## config.mk

```make
export PLATFORM = ihp-sg13g2
export DESIGN_NAME = odd_pipe
export DESIGN_NICKNAME = d
export VERILOG_FILES = /design/src/rtl/odd_pipe_pkg.sv /design/src/rtl/odd_permute.sv /design/src/rtl/odd_pipe.sv
export SDC_FILE = /design/constraint.sdc
export NUM_CORES = 2
export LEC_CHECK = 0
export BUFFER_PORTS_ARGS = -buffer_cell sg13g2_buf_2
export CORE_AREA = 18 18 601 604
export DETAILED_ROUTE_END_ITERATION = 12
export DIE_AREA = 0 0 619 622
export GPL_TIMING_DRIVEN = 0
export PLACE_DENSITY = 0.47
export SLEW_MARGIN = 5
export SYNTH_ARGS = -nofsm -noshare
export SYNTH_HDL_FRONTEND = slang
export SYNTH_SLANG_ARGS = --single-unit
export TNS_END_PERCENT = 5
```

## constraint.sdc

```tcl
create_clock -name clock -period 21 [get_ports clock]
set_clock_uncertainty 0.05 [all_clocks]
set_input_delay 0 -clock clock [delete_from_list [all_inputs] [get_ports clock]]
set_output_delay 0 -clock clock [all_outputs]
set_load 0.01 [all_outputs]
```

## src/rtl/odd_pipe_pkg.sv

```systemverilog
// rtl/odd_pipe_pkg.sv - shared opcodes, packet layout and unit constants for the odd pipe
// Purpose: opcode enum for every odd-pipe op (plus NOP), result packet field offsets,
//          unit-id and latency constants, and a packet builder.
// Packet (143 bits, ISA bit 0 = MSB = Verilog bit 142):
//   [142:15] value, [14:8] rt address, [7] reg-write enable, [6:4] unit id, [3:0] latency
package odd_pipe_pkg;

    localparam int LS_AW  = 15;
    localparam int STAGES = 7;
    localparam int PKT_W  = 143;

    localparam int PKT_VAL_LSB  = 15;
    localparam int PKT_RT_LSB   = 8;
    localparam int PKT_WE_BIT   = 7;
    localparam int PKT_UNIT_LSB = 4;
    localparam int PKT_LAT_LSB  = 0;

    localparam logic [2:0] UNIT_NONE = 3'd0;
    localparam logic [2:0] UNIT_PERM = 3'd1;
    localparam logic [2:0] UNIT_LS   = 3'd2;
    localparam logic [2:0] UNIT_BR   = 3'd3;

    localparam logic [3:0] LAT_NONE = 4'd0;
    localparam logic [3:0] LAT_PERM = 4'd4;
    localparam logic [3:0] LAT_LOAD = 4'd6;

    typedef enum logic [4:0] {
        NOP      = 5'd0,
        SHLQBI   = 5'd1,
        SHLQBII  = 5'd2,
        ROTQBI   = 5'd3,
        ROTQBII  = 5'd4,
        SHLQBY   = 5'd5,
        SHLQBYI  = 5'd6,
        SHLQBYBI = 5'd7,
        ROTQBY   = 5'd8,
        ROTQBYI  = 5'd9,
        ROTQBYBI = 5'd10,
        GBB      = 5'd11,
        GBH      = 5'd12,
        GB       = 5'd13,
        LQD      = 5'd14,
        LQA      = 5'd15,
        LQX      = 5'd16,
        STQD     = 5'd17,
        STQA     = 5'd18,
        STQX     = 5'd19,
        BR       = 5'd20,
        BRA      = 5'd21,
        BI       = 5'd22,
        BRZ      = 5'd23,
        BRNZ     = 5'd24
    } opcode_t;

    function automatic logic [PKT_W-1:0] make_packet(input logic [127:0] value,
                                                      input logic [6:0]   rt,
                                                      input logic         we,
                                                      input logic [2:0]   unit,
                                                      input logic [3:0]   lat);
        return {value, rt, we, unit, lat};
    endfunction

endpackage

```

## src/rtl/odd_permute.sv

```systemverilog
// rtl/odd_permute.sv - combinational quadword shift/rotate/gather-bits unit
// Ports:
//   op      in  opcode_t  current opcode (non-permute ops yield zero)
//   ra      in  128       quadword operand, ISA bit 0 = Verilog bit 127
//   rb_slot in  32        preferred slot of rb (ISA rb[0:31])
//   i7      in  7         I7 immediate
//   value   out 128       permute result
module odd_permute
    import odd_pipe_pkg::*;
(
    input  opcode_t      op,
    input  logic [127:0] ra,
    input  logic [31:0]  rb_slot,
    input  logic [6:0]   i7,
    output logic [127:0] value
);

    logic [6:0]   amt;
    logic         rot;
    logic         zero;
    logic         is_shift;
    logic [4:0]   byte_cnt;
    logic [255:0] dbl;
    logic [127:0] gather;
    logic         unused_bits;

    // ISA field rb[a:b] of the preferred slot maps to rb_slot[31-a:31-b].
    always_comb begin
        amt      = '0;
        rot      = 1'b0;
        is_shift = 1'b1;
        byte_cnt = '0;
        case (op)
            SHLQBI:   amt = {4'b0, rb_slot[2:0]};
            SHLQBII:  amt = {4'b0, i7[2:0]};
            ROTQBI:   begin rot = 1'b1; amt = {4'b0, rb_slot[2:0]}; end
            ROTQBII:  begin rot = 1'b1; amt = {4'b0, i7[2:0]}; end
            SHLQBY:   byte_cnt = rb_slot[4:0];
            SHLQBYI:  byte_cnt = i7[4:0];
            SHLQBYBI: byte_cnt = rb_slot[7:3];
            ROTQBY:   begin rot = 1'b1; byte_cnt = {1'b0, rb_slot[3:0]}; end
            ROTQBYI:  begin rot = 1'b1; byte_cnt = {1'b0, i7[3:0]}; end
            ROTQBYBI: begin rot = 1'b1; byte_cnt = {1'b0, rb_slot[6:3]}; end
            default:  is_shift = 1'b0;
        endcase
        if (byte_cnt != 5'd0) begin
            amt = {byte_cnt[3:0], 3'b000};
        end
        // Only shifts can carry bit 4; 16 or more bytes shifts everything out.
        zero = byte_cnt[4];
    end

    // Upper half of the doubled word is the shift (zero fill) or rotate (wrap).
    assign dbl = {ra, (rot ? ra : 128'b0)} << amt;

    always_comb begin
        gather = '0;
        case (op)
            GBB: for (int i = 0; i < 16; i++) gather[111-i] = ra[120-8*i];
            GBH: for (int i = 0; i < 8; i++)  gather[103-i] = ra[112-16*i];
            GB:  for (int i = 0; i < 4; i++)  gather[99-i]  = ra[96-32*i];
            default: gather = '0;
        endcase
    end

    always_comb begin
        value = '0;
        if (is_shift) begin
            value = zero ? 128'b0 : dbl[255:128];
        end else begin
            value = gather;
        end
    end

    assign unused_bits = ^{rb_slot[31:8], i7[6:5], dbl[127:0]};

endmodule

```

## src/rtl/odd_pipe.sv

```systemverilog
// rtl/odd_pipe.sv - SPU-lite odd execution pipe: permute, local-store load/store, branch
// Build option: ODD_PIPE_BRANCH_EN enables the branch unit; otherwise branches act as NOP.
// Ports:
//   clock, reset (async, active-high)
//   op_input_op_code, ra_input, rb_input, rt_address_input, I7/I10/I16/I18_input (I18 ignored)
//   LS_address/LS_data_output/LS_wrt_en  combinational local-store request
//   LS_data_input                        local-store read data for LS_address
//   fw_op_st_1..7, out_op                registered result packets (out_op = stage 7)
//   PC_input, PC_output, branch_taken    branch resolution, registered
module odd_pipe
    import odd_pipe_pkg::*;
(
    input  logic         clock,
    input  logic         reset,
    input  opcode_t      op_input_op_code,
    input  logic [127:0] ra_input,
    input  logic [127:0] rb_input,
    input  logic [6:0]   rt_address_input,
    input  logic [6:0]   I7_input,
    input  logic [9:0]   I10_input,
    input  logic [15:0]  I16_input,
    input  logic [17:0]  I18_input,
    output logic [14:0]  LS_address,
    input  logic [127:0] LS_data_input,
    output logic [127:0] LS_data_output,
    output logic         LS_wrt_en,
    output logic [142:0] fw_op_st_1,
    output logic [142:0] fw_op_st_2,
    output logic [142:0] fw_op_st_3,
    output logic [142:0] fw_op_st_4,
    output logic [142:0] fw_op_st_5,
    output logic [142:0] fw_op_st_6,
    output logic [142:0] fw_op_st_7,
    output logic [142:0] out_op,
    output logic         branch_taken,
    input  logic [31:0]  PC_input,
    output logic [31:0]  PC_output
);

    logic [31:0]      ra_slot;
    logic [31:0]      rb_slot;
    logic [31:0]      i16_word;
    logic [31:0]      ea;
    logic             is_store;
    logic [127:0]     perm_value;
    logic [PKT_W-1:0] new_pkt;
    logic [PKT_W-1:0] st [1:STAGES];
    logic             taken_nxt;
    logic [31:0]      pc_nxt;
    logic             unused_top;

    assign ra_slot  = ra_input[127:96];
    assign rb_slot  = rb_input[127:96];
    assign i16_word = {{14{I16_input[15]}}, I16_input, 2'b00};

    odd_permute u_permute (
        .op      (op_input_op_code),
        .ra      (ra_input),
        .rb_slot (rb_slot),
        .i7      (I7_input),
        .value   (perm_value)
    );

    always_comb begin
        ea       = '0;
        is_store = 1'b0;
        case (op_input_op_code)
            LQD:  ea = ra_slot + {{18{I10_input[9]}}, I10_input, 4'b0000};
            LQA:  ea = i16_word;
            LQX:  ea = ra_slot + rb_slot;
            STQD: begin ea = ra_slot + {{18{I10_input[9]}}, I10_input, 4'b0000}; is_store = 1'b1; end
            STQA: begin ea = i16_word; is_store = 1'b1; end
            STQX: begin ea = ra_slot + rb_slot; is_store = 1'b1; end
            default: ea = '0;
        endcase
    end

    // Quadword aligned: keep 15 address bits, drop the byte-within-quadword nibble.
    assign LS_address     = {ea[LS_AW-1:4], 4'b0000};
    assign LS_data_output = rb_input;
    assign LS_wrt_en      = is_store & ~reset;

    always_comb begin
        new_pkt = '0;
        case (op_input_op_code)
            SHLQBI, SHLQBII, ROTQBI, ROTQBII, SHLQBY, SHLQBYI, SHLQBYBI,
            ROTQBY, ROTQBYI, ROTQBYBI, GBB, GBH, GB:
                new_pkt = make_packet(perm_value, rt_address_input, 1'b1, UNIT_PERM, LAT_PERM);
            LQD, LQA, LQX:
                new_pkt = make_packet(LS_data_input, rt_address_input, 1'b1, UNIT_LS, LAT_LOAD);
            STQD, STQA, STQX:
                new_pkt = make_packet(128'b0, 7'd0, 1'b0, UNIT_LS, LAT_NONE);
`ifdef ODD_PIPE_BRANCH_EN
            BR, BRA, BI, BRZ, BRNZ:
                new_pkt = make_packet(128'b0, 7'd0, 1'b0, UNIT_BR, LAT_NONE);
`endif
            default: new_pkt = '0;
        endcase
    end

`ifdef ODD_PIPE_BRANCH_EN
    always_comb begin
        taken_nxt = 1'b0;
        pc_nxt    = PC_input + 32'd4;
        case (op_input_op_code)
            BR:   begin taken_nxt = 1'b1; pc_nxt = PC_input + i16_word; end
            BRA:  begin taken_nxt = 1'b1; pc_nxt = i16_word; end
            BI:   begin taken_nxt = 1'b1; pc_nxt = ra_slot & ~32'd3; end
            BRZ:  if (rb_slot == 32'd0) begin taken_nxt = 1'b1; pc_nxt = PC_input + i16_word; end
            BRNZ: if (rb_slot != 32'd0) begin taken_nxt = 1'b1; pc_nxt = PC_input + i16_word; end
            default: taken_nxt = 1'b0;
        endcase
    end
`else
    assign taken_nxt = 1'b0;
    assign pc_nxt    = PC_input + 32'd4;
`endif

    always_ff @(posedge clock or posedge reset) begin
        if (reset) begin
            for (int i = 1; i <= STAGES; i++) st[i] <= '0;
            branch_taken <= 1'b0;
            PC_output    <= '0;
        end else begin
            st[1] <= new_pkt;
            for (int i = 2; i <= STAGES; i++) st[i] <= st[i-1];
            branch_taken <= taken_nxt;
            PC_output    <= pc_nxt;
        end
    end

    assign fw_op_st_1 = st[1];
    assign fw_op_st_2 = st[2];
    assign fw_op_st_3 = st[3];
    assign fw_op_st_4 = st[4];
    assign fw_op_st_5 = st[5];
    assign fw_op_st_6 = st[6];
    assign fw_op_st_7 = st[7];
    assign out_op     = st[7];

    assign unused_top = ^{I18_input, ea[31:LS_AW], ea[3:0]};

endmodule

```

==> qor.csv <==
metric,value,unit
status,"complete, but fails checks",
violations,max-fanout violations,
yosysWarnings,1,
ant_nets,0,
viasPerCell,6.81,
tritoncts.num_buffers,175,
min_period,4.51,ns
hold_ws,0.0755,ns
p_leak,15300,nW
timing.fmax,221,MHz
hold_path.class,input pin to output pin,
ios,1802,
io_buffers,1513,
drc,0,
tightestPinTransition,0.713,ns
drive_gt1_share,32.5,%
finalInstanceArea,0.109,mm2
metal2_length,178000,um
rsz0062_at_grt,false,
worstPathMaxFanout,8,
drv_fanout,1,
required,21.25,ns
ir_worst_vdd,1.08,mV
finalSetupViolations,0,
end_kind,flip-flop,
synth_ff_type,dfrbpq_1,
hold_violations,0,
finalNonFillerCells,5636,
powerDensity,51.1,mW/mm2
gp_congestion,0.626,
cts_tree,done,
start_util,23.4,%
crit_type,input pin to flip-flop,
core_area,0.339,mm2
use_metal3,21.4,%
dr.first_iter.drc_count,3593,
fin_crit_sh,21.5,%
yosysTopAreaCellShare,62.0,%
slew_headroom,71.5,%
placed_cells,5158,
drtPass1Iterations,5,
n_tap_cell,0,
total_power,5.56,mW
seq_area_frac_synth,62.0,%
area_growth,36.9,%
cts_resized,0,
syn_area_per_cell,24.3,um2
track_usage,12.3,%
grt_pass1_vias,38800,
wl_metal4,18200,um
drv_slew,0,
grt_start_max_net_pins,17,
grt_antenna_before_repair,54,
dieArea,0.385,mm2
overflow,0,
pre_cts_slack,16.42,ns
drv_cap,0,
clk_latency,0.45,ns
synthCells,3264,
via_count,38400,
ys_ff_latch,1005,
grt_pass1_wl,480000,um
gr-usage-metal2,26.9,%
fillers,21700,
clk_path_buf_depth,4,
routed_wl,386000,um
syn_area,0.0794,mm2
wl_per_cell,68.5,um
metal4_usage,0.862,%
clk_transition_reported_paths,0.02,ns
wl_metal3,185000,um
cts.sink_count,1005,
arrival,4.77,ns
ys_types,36,
startpoint_type,input pin,
grt_most_used_layer,Metal2,
layout_common_cells,"buf_2 (1565), dfrbpq_1 (1005), buf_1 (875)",
place_area,0.0959,mm2
placementRows,154,
synth_area_leaders,"dfrbpq_1 (62%), mux4_1 (12%), mux2_1 (5.5%)",
synth_top_area_cell,dfrbpq_1,
die_w,619,um
hpwlAfterDp,338000,um
nets,6105,
final_common_cell,buf_2,
die_y,622,um
worst_slack,16.49,ns
cts_root_buffer,buf_16,
htreeDepth,5,
-- final timing paths --
| path | start | end | slack, ns | cells after the start |
|---|---|---|---|---|
| max | op_input_op_code[2] | fw_op_st_1[81] | 16.49 | 21 |
| min | rb_input[60] | LS_data_output[60] | 0.08 | 2 |
| max reg2reg | fw_op_st_6[16] | fw_op_st_7[16] | 20.42 | 0 |
| min reg2reg | fw_op_st_5[128] | fw_op_st_6[128] | 0.13 | 0 |
| max in group asynchronous | reset | fw_op_st_2[116] | 19.38 | 8 |
| min in group asynchronous | reset | fw_op_st_1[114] | 0.31 | 3 |
-- registers in the layout (all words and copies together) (netlist names) --
name        count
fw_op_st_2    139
PC_output      32
fw_op_st_1    139
fw_op_st_6    139
fw_op_st_7    139
fw_op_st_5    139
fw_op_st_3    139
fw_op_st_4    139
-- logic make-up (layout without fill, tap and decap cells) --
kind of cell / Yosys count / after routing / share of synthesized area, %
AOI/OAI and AO/OA: 387 / 387 / 5.26
xor gates and xnor gates: 69 / 69 / 1.26
buffers and inverters: 747 / 3081 / 8.00
DFF: 1005 / 1005 / 62.0
muxes: 492 / 492 / 17.5
other: 1 / 39 / 0.00914
and+or+nand+nor: 563 / 563 / 5.96
-- final cells by class --
type | count | area, um2 | share of cell area, %
sequential | 1005 | 49200 | 45.3
clock inverter | 2 | 12.7 | 0.0117
timing repair buffer | 2155 | 21000 | 19.3
tie | 29 | 210 | 0.194
inverter | 94 | 512 | 0.471
buffer | 653 | 5840 | 5.37
clock buffer | 177 | 8030 | 7.38
antenna | 10 | 54.4 | 0.0501
multi-input combinational | 1511 | 23800 | 21.9
-- layer usage --
| layer | share of wire [%] | vias up |
|---|---|---|
| Metal5 | 1.2 | - |
| Metal2 | 46 | 19300 |
| Metal3 | 48 | 1785 |
| Metal1 | - | 17000 |
| Metal4 | 4.7 | 215 |
-- stage by stage --
| step | util [%] | TNS [ns] |
|---|---|---|
| finish | 32.1 | 0 |
| CTS | 32.0 | 0 |
| detailed placement | 28.3 | 0 |
| global placement | 27.5 | -3606.88 |
| global route | 32.0 | 0 |
| floorplan | - | 0 |
-- synthesized netlist by cell type, drive strengths merged (35+ instances only) --
master / n
xnor2: 47
nand2: 246
a22oi: 152
and2: 48
inv: 94
mux4: 250
o21ai: 115
a21oi: 36
mux2: 242
nand3: 72
dfrbpq: 1005
a221oi: 49
buf: 653
a21o: 35
nor2: 60
-- critical path: stages --
cell and delay (ns):
dlygate4sd3_1 0.39, buf_8 0.09, buf_1 0.15, nor2_1 0.09
buf_4 0.12, buf_1 0.18, nand3_1 0.27, o21ai_1 0.12
buf_8 0.13, buf_16 0.08, buf_1 0.37, buf_8 0.20
buf_1 0.45, buf_4 0.26, buf_1 0.32, mux4_1 0.30
a221oi_1 0.40, o21ai_1 0.23, a21o_1 0.18, a22oi_1 0.31
nand2_1 0.12
-- power by group --
part | switching [mW] | internal (mW)
Sequential | 0.0966 | 2.85
Clock | 0.617 | 1.23
Combinational | 0.446 | 0.311
Total | 1.16 | 4.38
-- timing repair --
| action | 4_1_cts | 5_1_grt |
|---|---|---|
| setup endpoints to repair | 0 | 0 |
| hold buffers | 286 | 3 |
| setup buffers | 0 | 0 |
| endpoints found under the hold margin | 169 | 3 |
(Power assumes the default switching activity.)
